--- config.mk ---
export PLATFORM = ihp-sg13g2
export DESIGN_NAME = branch_resolve_flat
export DESIGN_NICKNAME = d
export VERILOG_FILES = /design/src/rtl/branch_resolve_pkg.sv /design/src/rtl/branch_resolve_if.sv /design/src/rtl/branch_resolve_fifo.sv /design/src/rtl/branch_resolve.sv /design/src/flat_wrapper.sv
export SDC_FILE = /design/constraint.sdc
export NUM_CORES = 1
export LEC_CHECK = 0
export BUFFER_PORTS_ARGS = -buffer_cell sg13g2_buf_2
export CAP_MARGIN = 15
export CORE_ASPECT_RATIO = 1.2
export CORE_MARGIN = 30
export CORE_UTILIZATION = 30
export CTS_BUF_LIST = sg13g2_buf_8
export CTS_CLUSTER_SIZE = 8
export DETAILED_ROUTE_END_ITERATION = 8
export MAX_ROUTING_LAYER = Metal4
export SYNTH_ARGS = -nofsm -noshare
export SYNTH_HDL_FRONTEND = slang
export SYNTH_SLANG_ARGS = --single-unit
export TNS_END_PERCENT = 10
--- constraint.sdc ---
create_clock -name CLK -period 2.3 [get_ports CLK]
set_input_delay 0.69 -clock CLK [delete_from_list [all_inputs] [get_ports CLK]]
set_output_delay 0.69 -clock CLK [all_outputs]
set_load 0.03 [all_outputs]
--- src/rtl/branch_resolve_pkg.sv ---
// Shared types for branch resolution: queued prediction entry, FSM states, PC step.
// Pure declarations; no logic, no latency, no flow control.
package branch_resolve_pkg;

  localparam int WORD_W = 32;
  typedef logic [WORD_W-1:0] word_t;

  typedef struct packed {
    word_t pc;
    logic  taken;
    word_t npc;
  } bres_entry_t;

  typedef enum logic {BRES_RUN, BRES_RECOVER} bres_state_t;

  localparam int BRES_PC_INC = 4;

endpackage

--- src/rtl/branch_resolve_if.sv ---
// Fetch push side, EX resolve side and predictor/flush outputs of branch_resolve.
// slave = the resolver, master = the surrounding pipeline.
interface branch_resolve_if #(
  parameter int DEPTH = 4,
  parameter int PC_W  = 32
) ();

  logic                     pred_valid;
  logic [PC_W-1:0]          pred_pc;
  logic                     pred_taken;
  logic [PC_W-1:0]          pred_npc;
  logic                     pred_ready;
  logic                     res_valid;
  logic                     res_taken;
  logic [PC_W-1:0]          res_target;
  logic                     upd_valid;
  logic                     upd_hit;
  logic                     flush;
  logic [PC_W-1:0]          flush_pc;
  logic [$clog2(DEPTH):0]   count;

  modport slave (
    input  pred_valid, pred_pc, pred_taken, pred_npc,
    input  res_valid, res_taken, res_target,
    output pred_ready, upd_valid, upd_hit, flush, flush_pc, count
  );

  modport master (
    output pred_valid, pred_pc, pred_taken, pred_npc,
    output res_valid, res_taken, res_target,
    input  pred_ready, upd_valid, upd_hit, flush, flush_pc, count
  );

endinterface

--- src/rtl/branch_resolve_fifo.sv ---
// In-order circular queue of outstanding predictions; head is visible combinationally.
// Push ignored when full, pop ignored when empty; clear wins over push and pop.
module bres_fifo
  import branch_resolve_pkg::*;
#(
  parameter type T     = bres_entry_t,
  parameter int  DEPTH = 4
) (
  input  logic                   clk,
  input  logic                   rst,
  input  logic                   push,
  input  T                       push_dat,
  input  logic                   pop,
  input  logic                   clear,
  output T                       head_dat,
  output logic                   full,
  output logic                   empty,
  output logic [$clog2(DEPTH):0] count
);

  localparam int PW = $clog2(DEPTH);
  localparam logic [PW:0] FULL_CNT = (PW+1)'(DEPTH);

  T              mem [DEPTH];
  logic [PW-1:0] wr_ptr;
  logic [PW-1:0] rd_ptr;
  logic          do_push;
  logic          do_pop;

  assign full     = (count == FULL_CNT);
  assign empty    = (count == '0);
  assign do_push  = push && !full;
  assign do_pop   = pop && !empty;
  assign head_dat = mem[rd_ptr];

  // Power-of-two depth lets the pointers wrap by plain overflow.
  always_ff @(posedge clk) begin
    if (rst || clear) begin
      wr_ptr <= '0;
      rd_ptr <= '0;
      count  <= '0;
    end else begin
      if (do_push) wr_ptr <= wr_ptr + 1'b1;
      if (do_pop)  rd_ptr <= rd_ptr + 1'b1;
      case ({do_push, do_pop})
        2'b10:   count <= count + 1'b1;
        2'b01:   count <= count - 1'b1;
        default: count <= count;
      endcase
    end
  end

  always_ff @(posedge clk) begin
    if (do_push) mem[wr_ptr] <= push_dat;
  end

endmodule

--- src/rtl/branch_resolve.sv ---
// Resolves the oldest queued prediction against the EX outcome: predictor update and flush 1 cycle later.
// pred_ready drops when full or while recovering from a mispredict; BRES_STATS_EN adds saturating counters.
module branch_resolve
  import branch_resolve_pkg::*;
#(
  parameter int DEPTH = 4,
  parameter int PC_W  = 32
) (
  input  logic              CLK,
  input  logic              RST,
  branch_resolve_if.slave   bus
`ifdef BRES_STATS_EN
  ,
  output logic [15:0]       stat_resolved,
  output logic [15:0]       stat_mispred
`endif
);

  typedef struct packed {
    logic [PC_W-1:0] pc;
    logic            taken;
    logic [PC_W-1:0] npc;
  } entry_t;

  bres_state_t            state;
  entry_t                 head;
  entry_t                 push_dat;
  logic                   full;
  logic                   empty;
  logic                   accept;
  logic                   mispred;
  logic                   push;
  logic                   clear;
  logic [PC_W-1:0]        correct_pc;
  logic [$clog2(DEPTH):0] fill;

  assign bus.pred_ready = (state == BRES_RUN) && !full;
  assign bus.count      = fill;

  assign accept     = (state == BRES_RUN) && bus.res_valid && !empty;
  assign mispred    = accept && ((bus.res_taken != head.taken) ||
                                 (bus.res_taken && (bus.res_target != head.npc)));
  assign correct_pc = bus.res_taken ? bus.res_target : head.pc + PC_W'(BRES_PC_INC);

  // A push alongside a mispredict belongs to the squashed path, so drop it.
  assign push     = bus.pred_valid && bus.pred_ready && !mispred;
  assign clear    = mispred || (state == BRES_RECOVER);
  assign push_dat = '{pc: bus.pred_pc, taken: bus.pred_taken, npc: bus.pred_npc};

  bres_fifo #(
    .T     (entry_t),
    .DEPTH (DEPTH)
  ) u_fifo (
    .clk      (CLK),
    .rst      (RST),
    .push     (push),
    .push_dat (push_dat),
    .pop      (accept),
    .clear    (clear),
    .head_dat (head),
    .full     (full),
    .empty    (empty),
    .count    (fill)
  );

  always_ff @(posedge CLK) begin
    if (RST) begin
      state         <= BRES_RUN;
      bus.upd_valid <= 1'b0;
      bus.upd_hit   <= 1'b0;
      bus.flush     <= 1'b0;
      bus.flush_pc  <= '0;
    end else begin
      bus.upd_valid <= accept;
      bus.flush     <= mispred;
      if (accept)  bus.upd_hit  <= bus.res_taken;
      if (mispred) bus.flush_pc <= correct_pc;
      case (state)
        BRES_RUN:     if (mispred) state <= BRES_RECOVER;
        BRES_RECOVER: state <= BRES_RUN;
        default:      state <= BRES_RUN;
      endcase
    end
  end

`ifdef BRES_STATS_EN
  always_ff @(posedge CLK) begin
    if (RST) begin
      stat_resolved <= '0;
      stat_mispred  <= '0;
    end else begin
      if (accept && (stat_resolved != 16'hFFFF))  stat_resolved <= stat_resolved + 16'd1;
      if (mispred && (stat_mispred != 16'hFFFF))  stat_mispred  <= stat_mispred + 16'd1;
    end
  end
`endif

endmodule

--- src/flat_wrapper.sv ---
// flat-port wrapper written by rule: the top's interface ports become plain ports
module branch_resolve_flat import branch_resolve_pkg::*;
#(
  parameter int DEPTH = 4,
  parameter int PC_W  = 32
)
  (CLK, RST, bus_pred_valid, bus_pred_pc, bus_pred_taken, bus_pred_npc, bus_res_valid, bus_res_taken, bus_res_target, bus_pred_ready, bus_upd_valid, bus_upd_hit, bus_flush, bus_flush_pc, bus_count);
  branch_resolve_if #(.DEPTH(DEPTH), .PC_W(PC_W)) bus_i ();
  input  logic CLK;
  input  logic RST;
  input wire logic [$bits(bus_i.pred_valid)-1:0] bus_pred_valid;
  input wire logic [$bits(bus_i.pred_pc)-1:0] bus_pred_pc;
  input wire logic [$bits(bus_i.pred_taken)-1:0] bus_pred_taken;
  input wire logic [$bits(bus_i.pred_npc)-1:0] bus_pred_npc;
  input wire logic [$bits(bus_i.res_valid)-1:0] bus_res_valid;
  input wire logic [$bits(bus_i.res_taken)-1:0] bus_res_taken;
  input wire logic [$bits(bus_i.res_target)-1:0] bus_res_target;
  output wire logic [$bits(bus_i.pred_ready)-1:0] bus_pred_ready;
  output wire logic [$bits(bus_i.upd_valid)-1:0] bus_upd_valid;
  output wire logic [$bits(bus_i.upd_hit)-1:0] bus_upd_hit;
  output wire logic [$bits(bus_i.flush)-1:0] bus_flush;
  output wire logic [$bits(bus_i.flush_pc)-1:0] bus_flush_pc;
  output wire logic [$bits(bus_i.count)-1:0] bus_count;
  assign bus_i.pred_valid = bus_pred_valid;
  assign bus_i.pred_pc = bus_pred_pc;
  assign bus_i.pred_taken = bus_pred_taken;
  assign bus_i.pred_npc = bus_pred_npc;
  assign bus_i.res_valid = bus_res_valid;
  assign bus_i.res_taken = bus_res_taken;
  assign bus_i.res_target = bus_res_target;
  assign bus_pred_ready = bus_i.pred_ready;
  assign bus_upd_valid = bus_i.upd_valid;
  assign bus_upd_hit = bus_i.upd_hit;
  assign bus_flush = bus_i.flush;
  assign bus_flush_pc = bus_i.flush_pc;
  assign bus_count = bus_i.count;
  branch_resolve #(.DEPTH(DEPTH), .PC_W(PC_W)) u_core (.CLK(CLK), .RST(RST), .bus(bus_i));
endmodule
* After elaboration in Yosys (flattened, before gate mapping) *
Memories as Yosys holds them, arrays and structs flattened. A register that Yosys moved wholly into a read port is not among the register bits.
Index checks and enable logic that the tools add are counted.

word-level totals
  bits in registers = 43
  bits in writable memories = 260
  input port bits = 102
  output and inout port bits = 39
  word-level logic and storage cells = 45
  memories kept = 1

memories
  memory             words  width  rd ports  clocked after Yosys merged registers in  write ports  RTL line                   RTL
  u_core.u_fifo.mem  4      65     1         1                                        1            branch_resolve_fifo.sv:24  T mem [DEPTH];

operators by class
  $add $sub $neg = 5
  equality and inequality tests = 5
  mux-type cells = 8
  bitwise operators = 1
  reductions and logical operators = 17

operators with widths
  kind                     count
  $add A32 B3 Y32 const B  1
  $mux W32                 1
  $ne A32 B32 Y1           1
  $logic_and A1 B1 Y1      9
  $pmux W3 S2              1
  $add A2 B1 Y2 const B    2
  $mux W2                  2
  $add A3 B1 Y3 const B    1
  $eq A3 B3 Y1 const B     1
  $logic_not A1 Y1         3
  $logic_not A3 Y1         1
  $logic_or A1 B1 Y1       3
  $mux W1                  3
  $sub A3 B1 Y3 const B    1
  $eq A2 B1 Y1 const B     1
  $eq A2 B2 Y1 const B     1
  $pmux W1 S2              1
  $reduce_bool A2 Y1       1
  $ne A1 B1 Y1             1
  $not A1 Y1               1

* Longest topological paths before layout *
Gate-level depths: netlist of run 1.

  depth after elaboration = 9
  depth in mapped cells = 14
  gate-level depth less buffers = 8

* Cells and area by module *
From an unflattened synthesis of run 1, not the netlist that was laid out.

unflattened totals
  cells, all modules = 1,078
  area, all modules = 27,475.4 µm²

by module, submodules not included
  module          times used  cells each  area each (µm²)
  bres_fifo       1           691         22,043.1
  branch_resolve  1           387         5,432.3

* Least setup slack after synthesis of run 1 *
OpenSTA, ideal clock, no wires.

  path kind = input-to-reg
  start point = in bus_res_target[4]
  end point = mem u_core.u_fifo.mem[1][16] (netlist bit)
  data arrival time = 1,923 ps
  data required time = 2,178 ps
  slack = 256 ps
  stages = 11
  cell sequence = inv_1 a21oi_1 a22oi_1 or2_1 nor4_2 a21oi_2 buf_4 nor3_2 buf_8 buf_8 mux2_1

on the way
  longest elaborated chain between the ends = 9

ends and longest elaborated chain
  element                        RTL line                   RTL
  start, declared                flat_wrapper.sv:17         input wire logic [$bits(bus_i.res_target)-1:0] bus_res_target;
  $ne A32 B32 Y1                 branch_resolve.sv:42       (bus.res_taken && (bus.res_target != head.npc)));
  $logic_and A1 B1 Y1            branch_resolve.sv:42
  $logic_or A1 B1 Y1             branch_resolve.sv:41       assign mispred = accept && ((bus.res_taken != head.taken) ||
  $logic_and A1 B1 Y1            branch_resolve.sv:41
  $logic_not A1 Y1               branch_resolve.sv:46       assign push = bus.pred_valid && bus.pred_ready && !mispred;
  $logic_and A1 B1 Y1            branch_resolve.sv:46
  $logic_and A1 B1 Y1            branch_resolve_fifo.sv:32  assign do_push = push && !full;
  $mux W1                        branch_resolve_fifo.sv:54  if (do_push) mem[wr_ptr] <= push_dat;
  $mux W1 (implied by the code)  branch_resolve_fifo.sv:54
  end, declared                  branch_resolve_fifo.sv:24

No other way between the ends.

==> run summary, run 1 <==
### Worst setup path
- flop — crit path capture type
- 8 — Worst Path Max Fanout
- flop to flop — Worst Path Class, Setup
- 2490 ps — required time of the critical path
- u_core.u_fifo.mem[2][37]$_DFFE_PP_ — capture instance of the worst register-to-register path
- 3 ps — Reg2Reg Setup Slack
- 2480 ps — Arr. time, crit path
- flop — critical path launch point type
- 13 — cell depth of the worst flop-to-flop path

### Synthesis
- sg13g2_dfrbpq_1 — cell type with the largest total area after synthesis
- 55.3% — fraction of post-synthesis cell area in the top cell type by area
- 27000 um2 — Post-Syn Area
- 25.0 um2 — Synth Area per Inst
- 35 — number of distinct standard cells referenced by the synthesized netlist
- 1 — Yosys warning count
- 305 — total of flip-flops plus latches after synthesis
- 55.3% — sequential element share of the synthesized area
- 1078 — Cells after Synth
- sg13g2_dfrbpq_1 — most common cell in the synthesized netlist
- sg13g2_dfrbpq_1 55%, sg13g2_mux2_1 19%, sg13g2_mux4_1 8.0% — top post-synthesis cells by area
- sg13g2_dfrbpq_1 — most used flip-flop cell after synthesis
- 305 x sg13g2_dfrbpq_1, 286 x sg13g2_mux2_1, 82 x sg13g2_nand2_1 — leading post-synthesis cells by instance count

### Timing
- 0 — Setup Viol. Count Final
- 89.7% — Rel. slew slack
- true — RSZ-0062 raised after global routing
- 0 — number of max-fanout violations in the final report
- 258 ps — transition at the pin with the smallest max-transition slack
- 0 ps — final total negative setup slack
- 16.1 ps — worst-case clock skew
- 99.9% — share of the clock period used by the worst path after layout
- 0 — Final Max Tran Viols
- 435 MHz — achievable frequency
- 2300 ps — crit path time final
- 0 — number of hold violations in the final report
- 3.05 ps — final critical-path setup slack

### Clocking
- 305 — total number of clock tree sinks
- 3 — H-tree depth
- 3 — CTS Buffer Depth
- 48 — clock buffer count from CTS
- sg13g2_buf_8 — cell at the root of the clock tree
- 0 — CTS Hold Bufs
- 310 ps — clock insertion delay at the later pin of the skew report
- 30 ps — Clk pin slew, worst setup/hold paths
- built — TritonCTS clock tree

### Placed design
- 0.678 — Final GP Congestion
- 140 — number of buffers added on ports
- -143 ps — worst-case setup slack after placement
- 48.3 mm — HPWL after DPL

### Floorplan
- 0 — well-tap cell count
- 86 — count of standard-cell rows
- 334 um — Die X
- 141 — IO Count
- 130000 um2 — DIE AREA
- 30.4% — initial core utilization
- 88900 um2 — core outline area
- 389 um — vertical die dimension

### Pwr
- 609 nW/um2 — power density cells
- 16100 uV — largest vdd supply drop
- 3.68 uW — standby leakage power

### Min path
- u_core.bus.flush_pc[11]$_SDFFE_PP0P_ — Worst Hold Launch
- u_core.bus.flush_pc[11]$_SDFFE_PP0P_ — end of the worst hold path
- flop to flop — path type of the worst min-delay path
- 2 — Min-Delay Path Depth

### GRT
- 9 — pin count of the biggest net entering global routing
- 0 — overflow left after global routing
- 0 — number of antenna violations at the first check in global routing
- 8.24% — total routing resource utilization after global routing
- 86.4 mm — first-pass GRT wire length
- 10800 — number of global-route vias before repair

### Drt
- 34.5 um — Wirelength per Cell
- 9643 — vias after detailed routing
- 0 — drc violations
- 0 — antenna violation net count after detailed routing
- 4 — DRT Pass-1 Iters
- 5.57 — drt via density
- 59.6 mm — DRT Wirelength
- 371 — drt initial violations

### Final layout
- 17.9% — fraction of final layout cells with drive strength greater than 1
- 24.6% — layout overhead on the synthesized area
- 0 — ANT cells
- 5413 — Fillers
- 1829 — Final #Nets
- 37.8% — core utilization of the finished layout

### Status
- finished clean — run status

### Job
- 0 — number of violations of the max-capacitance limit

kinds of logic after synthesis:
logic type | after synthesis | synth area share (%)
muxes | 343 | 27.3
DFF | 305 | 55.3
and+or+nand+nor | 214 | 7.14
buffers and inverters | 81 | 4.39
AOI/OAI and AO/OA | 70 | 2.41
xor gates and xnor gates | 64 | 3.44
other | 1 | 0.0269
cell type report:
type | instances | area, um2 | share of cell area [%]
Sequential cell | 305 | 14900 | 44.4
Multi-Input combinational cell | 691 | 10900 | 32.3
Timing Repair Buffer | 361 | 4340 | 12.9
Tie cell | 305 | 2210 | 6.58
Clock buffer | 50 | 1180 | 3.50
Inverter | 15 | 83.5 | 0.248
Clock inverter | 4 | 21.8 | 0.0647
power breakdown:
group          internal (uW)  switching, uW
Combinational           3840           2830
Clock                   1610           1360
Sequential             10100            761
placed cells by master (no fill, tap or decap), drive strengths merged:
cell type / instances
buf: 411
tiehi: 305
dfrbpq: 305
mux2: 286
nand2: 82
mux4: 57
xnor2: 44
o21ai: 33
a21oi: 32
nand3: 29
nor2: 26
nand4: 24
xor2: 20
inv: 19
nor3: 11
and2: 9
or2: 7
nand2b: 7
nor4: 7
and4: 4
a22oi: 4
nand3b: 3
or3: 2
nor2b: 1
or4: 1
a21o: 1
and3: 1
critical path, stage by stage (launching register included):
cell and delay, ps:
sg13g2_dfrbpq_2 200, sg13g2_buf_8 100, sg13g2_buf_8 80, sg13g2_mux4_1 250, sg13g2_xnor2_1 160, sg13g2_nand4_1 180, sg13g2_or2_1 150, sg13g2_nor4_2 170
sg13g2_a21oi_2 150, sg13g2_nor4_2 260, sg13g2_buf_8 160, sg13g2_buf_8 90, sg13g2_buf_8 70, sg13g2_mux2_1 150
repair_timing:
action	CTS	global route
resized for setup	6	60
pin swaps	0	18
hold endpoints to repair	0	0
gates cloned	0	0
setup buffers	0	17
setup endpoints to repair	38	287
layer usage:
layer / wire [um] / part of all wire (%) / GRT usage, %
Metal2: 26200 / 44 / 11.9
Metal3: 32600 / 55 / 11.8
Metal4: 871 / 1.5 / 0.0394
Metal5: 0 / 0 / -
worst max path at each step:
stage	endpoint	slack, ps	cells past startpoint
floorplan	u_core.u_fifo.mem[1][16]$_DFFE_PP_	260	11
global placement	u_core.u_fifo.mem[1][31]$_DFFE_PP_	-160	11
detailed placement	u_core.u_fifo.mem[1][31]$_DFFE_PP_	-140	11
CTS	u_core.u_fifo.mem[1][2]$_DFFE_PP_	-20	12
global route	u_core.u_fifo.mem[2][34]$_DFFE_PP_	-160	12
finish	u_core.u_fifo.mem[2][37]$_DFFE_PP_	3	13
flip-flops by register name, indices dropped and copies added (netlist names), named ones only:
register and cells:
u_core.bus.flush 1, u_core.state 1, u_core.u_fifo.count 3, u_core.bus.upd_hit 1
u_core.u_fifo.mem 260, u_core.u_fifo.rd_ptr 2, u_core.bus.flush_pc 32, u_core.bus.upd_valid 1
u_core.u_fifo.wr_ptr 2
stage by stage:
step / instance area [um2] / cells / power (uW) / hold WS [ps]
after floorplan: 29200 / 1382 / 15200 / 299
after global placement: 31700 / 1660 / 17200 / 284
after detailed placement: 31700 / 1660 / 17300 / 288
after CTS: 32900 / 1714 / 20300 / 299
after global routing: 33700 / 1731 / 21400 / 323
final: 33700 / 1731 / 20500 / 299
Note: power is estimated with default switching activity, not from simulation.
==> run 2: changes to the inputs <==
- MAX_ROUTING_LAYER: Metal4 -> default
==> run summary, run 2 (synthesized netlist as in run 1, its figures left out) <==
### Timing
- 0 — Final Max Tran Viols, unchanged
- 2310 ps — crit path time final, +15.5 ps
- true — RSZ-0062 raised after global routing
- 0 — number of max-fanout violations in the final report, unchanged
- 432 MHz — achievable frequency, -0.67%
- -12.4 ps — final critical-path setup slack, -15.5 ps
- 15 — Setup Viol. Count Final, +15
- 101% — share of the clock period used by the worst path after layout, +0.67 points
- 16.5 ps — worst-case clock skew, +0.437 ps
- 90.1% — Rel. slew slack, +0.37 points
- 0 — number of hold violations in the final report, unchanged
- 249 ps — transition at the pin with the smallest max-transition slack, -9.20 ps

### Final layout
- 33600 um2 — area of all placed cells without fillers, about the same
- 260 — flip-flop count of the largest register after layout, unchanged
- 0 — ANT cells, unchanged
- 305 x sg13g2_tiehi, 303 x sg13g2_dfrbpq_1, 286 x sg13g2_mux2_1, 174 x sg13g2_buf_2, 118 x sg13g2_buf_1 — leading cell types in the layout, fill and taps excluded
- u_core.u_fifo.mem — register bank with the most flops
- 17.8% — fraction of final layout cells with drive strength greater than 1, -0.021 points
- sg13g2_tiehi — commonest non-fill, non-tap cell in the layout
- u_core.u_fifo.mem x260, u_core.bus.flush_pc x32, u_core.u_fifo.count x3 — registers with the most flip-flops
- 1733 — final cell count without fillers, +0.12%
- 5419 — Fillers, +0.11%
- 24.6% — layout overhead on the synthesized area, about the same
- 1831 — Final #Nets, +0.11%

### Floorplan
- 141 — IO Count, unchanged
- 334 um — Die X, unchanged
- 130000 um2 — DIE AREA, unchanged
- 0 — well-tap cell count, unchanged
- 30.4% — initial core utilization, unchanged
- 389 um — vertical die dimension, unchanged
- 88900 um2 — core outline area, unchanged
- 86 — count of standard-cell rows, unchanged

### Worst setup path
- sg13g2_nor4_2 — cell type of the slowest stage on the worst timing path
- 2500 ps — Arr. time, crit path, +20 ps
- sg13g2_buf_8 — Most Frequent Cell on Critical Path
- 2480 ps — required time of the critical path, about the same
- flop — crit path capture type
- 260 ps — Critical Path Max Stage Delay, about the same
- simple AND/OR/NAND/NOR gates — Largest delay share family, worst path
- -10 ps — Reg2Reg Setup Slack, -20 ps
- buf_8, buf_8, mux4_1, xnor2_1, nand4_1, or2_1, nor4_2, a21oi_2, nor4_2, buf_8, buf_8, buf_8, mux2_1 — sequence of cells on the critical path
- flop — critical path launch point type
- flop to flop — Worst Path Class, Setup
- 5 — number of buffers and inverters on the critical path, unchanged
- 8 — Worst Path Max Fanout, unchanged

### Placed design
- 48.3 mm — HPWL after DPL, unchanged
- 140 — number of buffers added on ports, unchanged
- -143 ps — worst-case setup slack after placement, unchanged
- 1660 — number of placed cells counting well taps, unchanged
- 31700 um2 — Placed Instance Area, unchanged
- 0.544 — Final GP Congestion, -20%

### GRT
- 86.3 mm — first-pass GRT wire length, -0.13%
- 9 — pin count of the biggest net entering global routing, unchanged
- 0 — number of antenna violations at the first check in global routing, unchanged
- 5.96% — total routing resource utilization after global routing, -2.3 points
- 10800 — number of global-route vias before repair, -0.63%
- 0 — overflow left after global routing, unchanged

### Clocking
- sg13g2_buf_8 — cell at the root of the clock tree
- 3 — H-tree depth, unchanged
- 0 — CTS Hold Bufs, unchanged
- 3 — CTS Buffer Depth, unchanged
- 305 — total number of clock tree sinks, unchanged
- built — TritonCTS clock tree
- 48 — clock buffer count from CTS, unchanged
- 310 ps — clock insertion delay at the later pin of the skew report, about the same
- 30 ps — Clk pin slew, worst setup/hold paths, about the same

### Status
- finished, violations left — run status
- setup timing — violated checks

### Pwr
- 20500 uW — total power consumption of the routed design, -0.12%
- 16100 uV — largest vdd supply drop, -0.31%
- 3.68 uW — standby leakage power, about the same
- 609 nW/um2 — power density cells, about the same

### Min path
- flop to flop — path type of the worst min-delay path

### Drt
- 5.58 — drt via density, +0.13%
- 34.4 um — Wirelength per Cell, -0.12%
- 9667 — vias after detailed routing, +0.25%
- 4 — DRT Pass-1 Iters, unchanged
- 352 — drt initial violations, -5.1%
- 59.6 mm — DRT Wirelength, about the same
- 0 — antenna violation net count after detailed routing, unchanged
- 0 — drc violations, unchanged

### Job
- 0 — number of violations of the max-capacitance limit, unchanged

==> run 2: what timing repair did <==
item                       in CTS  in global routing
setup buffers                   0                 19
setup endpoints to repair      38                287
hold endpoints to repair        0                  0
resized for setup               6                 54
pin swaps                       0                 18
==> run 2: power breakdown <==
part           total [uW]  switching (uW)  internal, uW
Combinational        6650            2830          3820
Sequential          10900             757         10100
Clock                2970            1360          1610
Total               20500            4940         15500
==> run 2: tightest hold or removal path: cells and delay by family (launching register included) <==
| family | cells | cell delay [ps] |
|---|---|---|
| AOI/OAI and AO/OA | 1 | 50 |
| DFF | 1 | 180 |
| and+or+nand+nor | 1 | 30 |
==> run 2: layout make-up <==
cell class	count	area, um2	share of cell area [%]
Clock inverter	4	21.8	0.0647
Sequential cell	305	14900	44.4
Clock buffer	50	1180	3.51
Multi-Input combinational cell	691	10900	32.3
Tie cell	305	2210	6.58
Timing Repair Buffer	363	4320	12.8
Inverter	15	83.5	0.248
==> run 2: per-stage QoR <==
stage	setup TNS (ps)	hold WS [ps]	util (%)
6_report	-56.7	300	37.8
5_1_grt	-21860	323	37.8
4_1_cts	-156	299	37.0
3_5_place_dp	-20380	288	35.7
3_3_place_gp	-22810	284	35.7
2_1_floorplan	0	299	-
==> run 2: final timing paths <==
check             depth (start not counted)                                    to                            startpoint
hold reg to reg                           2  u_core.bus.flush_pc[10]$_SDFFE_PP0P_  u_core.bus.flush_pc[10]$_SDFFE_PP0P_
hold / removal                            2  u_core.bus.flush_pc[10]$_SDFFE_PP0P_  u_core.bus.flush_pc[10]$_SDFFE_PP0P_
setup reg to reg                         13    u_core.u_fifo.mem[2][36]$_DFFE_PP_                                  flop
setup / recovery                         13    u_core.u_fifo.mem[2][36]$_DFFE_PP_                                  flop
==> run 2: metal layers <==
metal | share of wire [%] | routed length [um] | global-route usage, % | vias to the layer above
Metal5 | 0.15 | 87 | 0 | -
Metal4 | 1.0 | 624 | 0 | 8
Metal3 | 54 | 32500 | 11.8 | 111
Metal2 | 44 | 26500 | 11.9 | 4329
Metal1 | - | - | - | 5219
==> run 3: changes to the inputs <==
- SKIP_CTS_REPAIR_TIMING: default -> 1
==> run summary, run 3 (synthesized netlist as in run 1, its figures left out) <==
### Floorplan
- 86 — count of standard-cell rows, unchanged
- 130000 um2 — DIE AREA, unchanged
- 334 um — Die X, unchanged
- 0 — well-tap cell count, unchanged
- 389 um — vertical die dimension, unchanged
- 30.4% — initial core utilization, unchanged
- 88900 um2 — core outline area, unchanged
- 141 — IO Count, unchanged

### Timing
- 0 — number of hold violations in the final report, unchanged
- -23.9 ps — final critical-path setup slack, -11.5 ps
- 88.7% — Rel. slew slack, -1.4 points
- 0 — number of max-fanout violations in the final report, unchanged
- 101% — share of the clock period used by the worst path after layout, +0.50 points
- 15.8 ps — worst-case clock skew, -0.745 ps
- true — RSZ-0062 raised after global routing
- 283 ps — transition at the pin with the smallest max-transition slack, +34.2 ps
- 24 — Setup Viol. Count Final, +9
- 0 — Final Max Tran Viols, unchanged
- 2320 ps — crit path time final, +11.5 ps
- 430 MHz — achievable frequency, -0.49%

### Final layout
- 0 — ANT cells, unchanged
- u_core.u_fifo.mem x260, u_core.bus.flush_pc x32, u_core.u_fifo.count x3 — registers with the most flip-flops
- sg13g2_tiehi — commonest non-fill, non-tap cell in the layout
- 23.9% — layout overhead on the synthesized area
- 1831 — Final #Nets, unchanged
- 260 — flip-flop count of the largest register after layout, unchanged
- 33500 um2 — area of all placed cells without fillers, -0.52%
- 17.7% — fraction of final layout cells with drive strength greater than 1, -0.17 points
- u_core.u_fifo.mem — register bank with the most flops
- 305 x sg13g2_tiehi, 303 x sg13g2_dfrbpq_1, 286 x sg13g2_mux2_1, 174 x sg13g2_buf_2, 121 x sg13g2_buf_1 — leading cell types in the layout, fill and taps excluded
- 1733 — final cell count without fillers, unchanged

### GRT
- 5.96% — total routing resource utilization after global routing, unchanged
- 9 — pin count of the biggest net entering global routing, unchanged
- 86.3 mm — first-pass GRT wire length, unchanged
- 0 — number of antenna violations at the first check in global routing, unchanged
- 0 — overflow left after global routing, unchanged
- 10800 — number of global-route vias before repair, -0.037%

### Status
- finished, violations left — run status
- setup timing — violated checks

### Worst setup path
- flop — critical path launch point type
- flop to flop — Worst Path Class, Setup
- 2510 ps — Arr. time, crit path, about the same
- 8 — Worst Path Max Fanout, unchanged
- 2480 ps — required time of the critical path, about the same
- flop — crit path capture type

### Pwr
- 20400 uW — total power consumption of the routed design, -0.57%
- 608 nW/um2 — power density cells, about the same
- 16100 uV — largest vdd supply drop, +0.42%
- 3.68 uW — standby leakage power, about the same

### Drt
- 26.4 mm — Metal2 Wirelength, -0.24%
- 323 — drt initial violations, -8.2%
- 715 um — routed wire length on Metal4, +15%
- 5 — DRT Pass-1 Iters, +1
- 9703 — vias after detailed routing, +0.37%
- 0 — antenna violation net count after detailed routing, unchanged
- 59.6 mm — DRT Wirelength, about the same
- 32.5 mm — Metal3 routed WL, about the same
- 34.4 um — Wirelength per Cell, about the same
- 0 — drc violations, unchanged
- 5.60 — drt via density, +0.37%

### Clocking
- 3 — H-tree depth, unchanged
- 30 ps — Clk pin slew, worst setup/hold paths, about the same
- 48 — clock buffer count from CTS, unchanged
- 3 — CTS Buffer Depth, unchanged
- built — TritonCTS clock tree
- 310 ps — clock insertion delay at the later pin of the skew report, about the same
- sg13g2_buf_8 — cell at the root of the clock tree
- 305 — total number of clock tree sinks, unchanged

### Placed design
- -143 ps — worst-case setup slack after placement, unchanged
- 48.3 mm — HPWL after DPL, unchanged
- 1660 — number of placed cells counting well taps, unchanged
- 140 — number of buffers added on ports, unchanged
- 31700 um2 — Placed Instance Area, unchanged
- 0.544 — Final GP Congestion, unchanged

### Min path
- flop to flop — path type of the worst min-delay path
- u_core.bus.flush_pc[11]$_SDFFE_PP0P_ — Worst Hold Launch

### Job
- 0 — number of violations of the max-capacitance limit, unchanged

[run 3: cell count changes in the layout (fill, tap and decap cells not counted)]
cell,delta
sg13g2_buf_1,+3
sg13g2_buf_4,+2
sg13g2_buf_16,-5
[run 3: area by class of cell]
class                   count  area, um2
tie cells                 305       2210
inverters                  15       83.5
fillers                  5436      55500
repair buffers            363       4150
multi-input cells         691      10900
clock buffers              50       1180
clock inverters             4       21.8
flip-flops and latches    305      14900
[run 3: layer usage]
| metal | global-route usage (%) | vias up | share of wire (%) |
|---|---|---|---|
| Metal1 | - | 5220 | - |
| Metal2 | 11.9 | 4352 | 44 |
| Metal3 | 11.8 | 124 | 54 |
| Metal4 | 0 | 7 | 1.2 |
| Metal5 | 0 | - | 0.054 |
[run 3: critical path, stage by stage, from the launching register on]
cell and delay [ps]:
sg13g2_dfrbpq_2 200, sg13g2_buf_8 100, sg13g2_buf_8 80, sg13g2_mux4_1 250, sg13g2_xnor2_1 170, sg13g2_nand4_1 180
sg13g2_or2_1 150, sg13g2_nor4_2 180, sg13g2_a21oi_2 150, sg13g2_nor4_2 260, sg13g2_buf_8 160, sg13g2_buf_8 90
sg13g2_buf_8 70, sg13g2_mux2_1 150
[run 3: report_power, final]
part / total, uW / internal, uW / switching [uW]
clock network: 2970 / 1610 / 1360
registers: 10900 / 10100 / 760
logic: 6530 / 3710 / 2820
[run 3: worst paths after layout]
path | slack [ps] | end | cells after the start
min reg2reg | 300 | u_core.bus.flush_pc[11]$_SDFFE_PP0P_ | 2
min | 300 | u_core.bus.flush_pc[11]$_SDFFE_PP0P_ | 2
max | -20 | u_core.u_fifo.mem[2][36]$_DFFE_PP_ | 13
max reg2reg | -20 | u_core.u_fifo.mem[2][36]$_DFFE_PP_ | 13
[run 3: metrics by stage]
| step | hold slack [ps] | utilization, % | TNS (ps) |
|---|---|---|---|
| 3_5_place_dp | 288 | 35.7 | -20380 |
| 2_1_floorplan | 299 | - | 0 |
| 5_1_grt | 323 | 37.6 | -17620 |
| 6_report | 298 | 37.6 | -272 |
| 3_3_place_gp | 284 | 35.7 | -22810 |
| 4_1_cts | 299 | 37.0 | -476 |
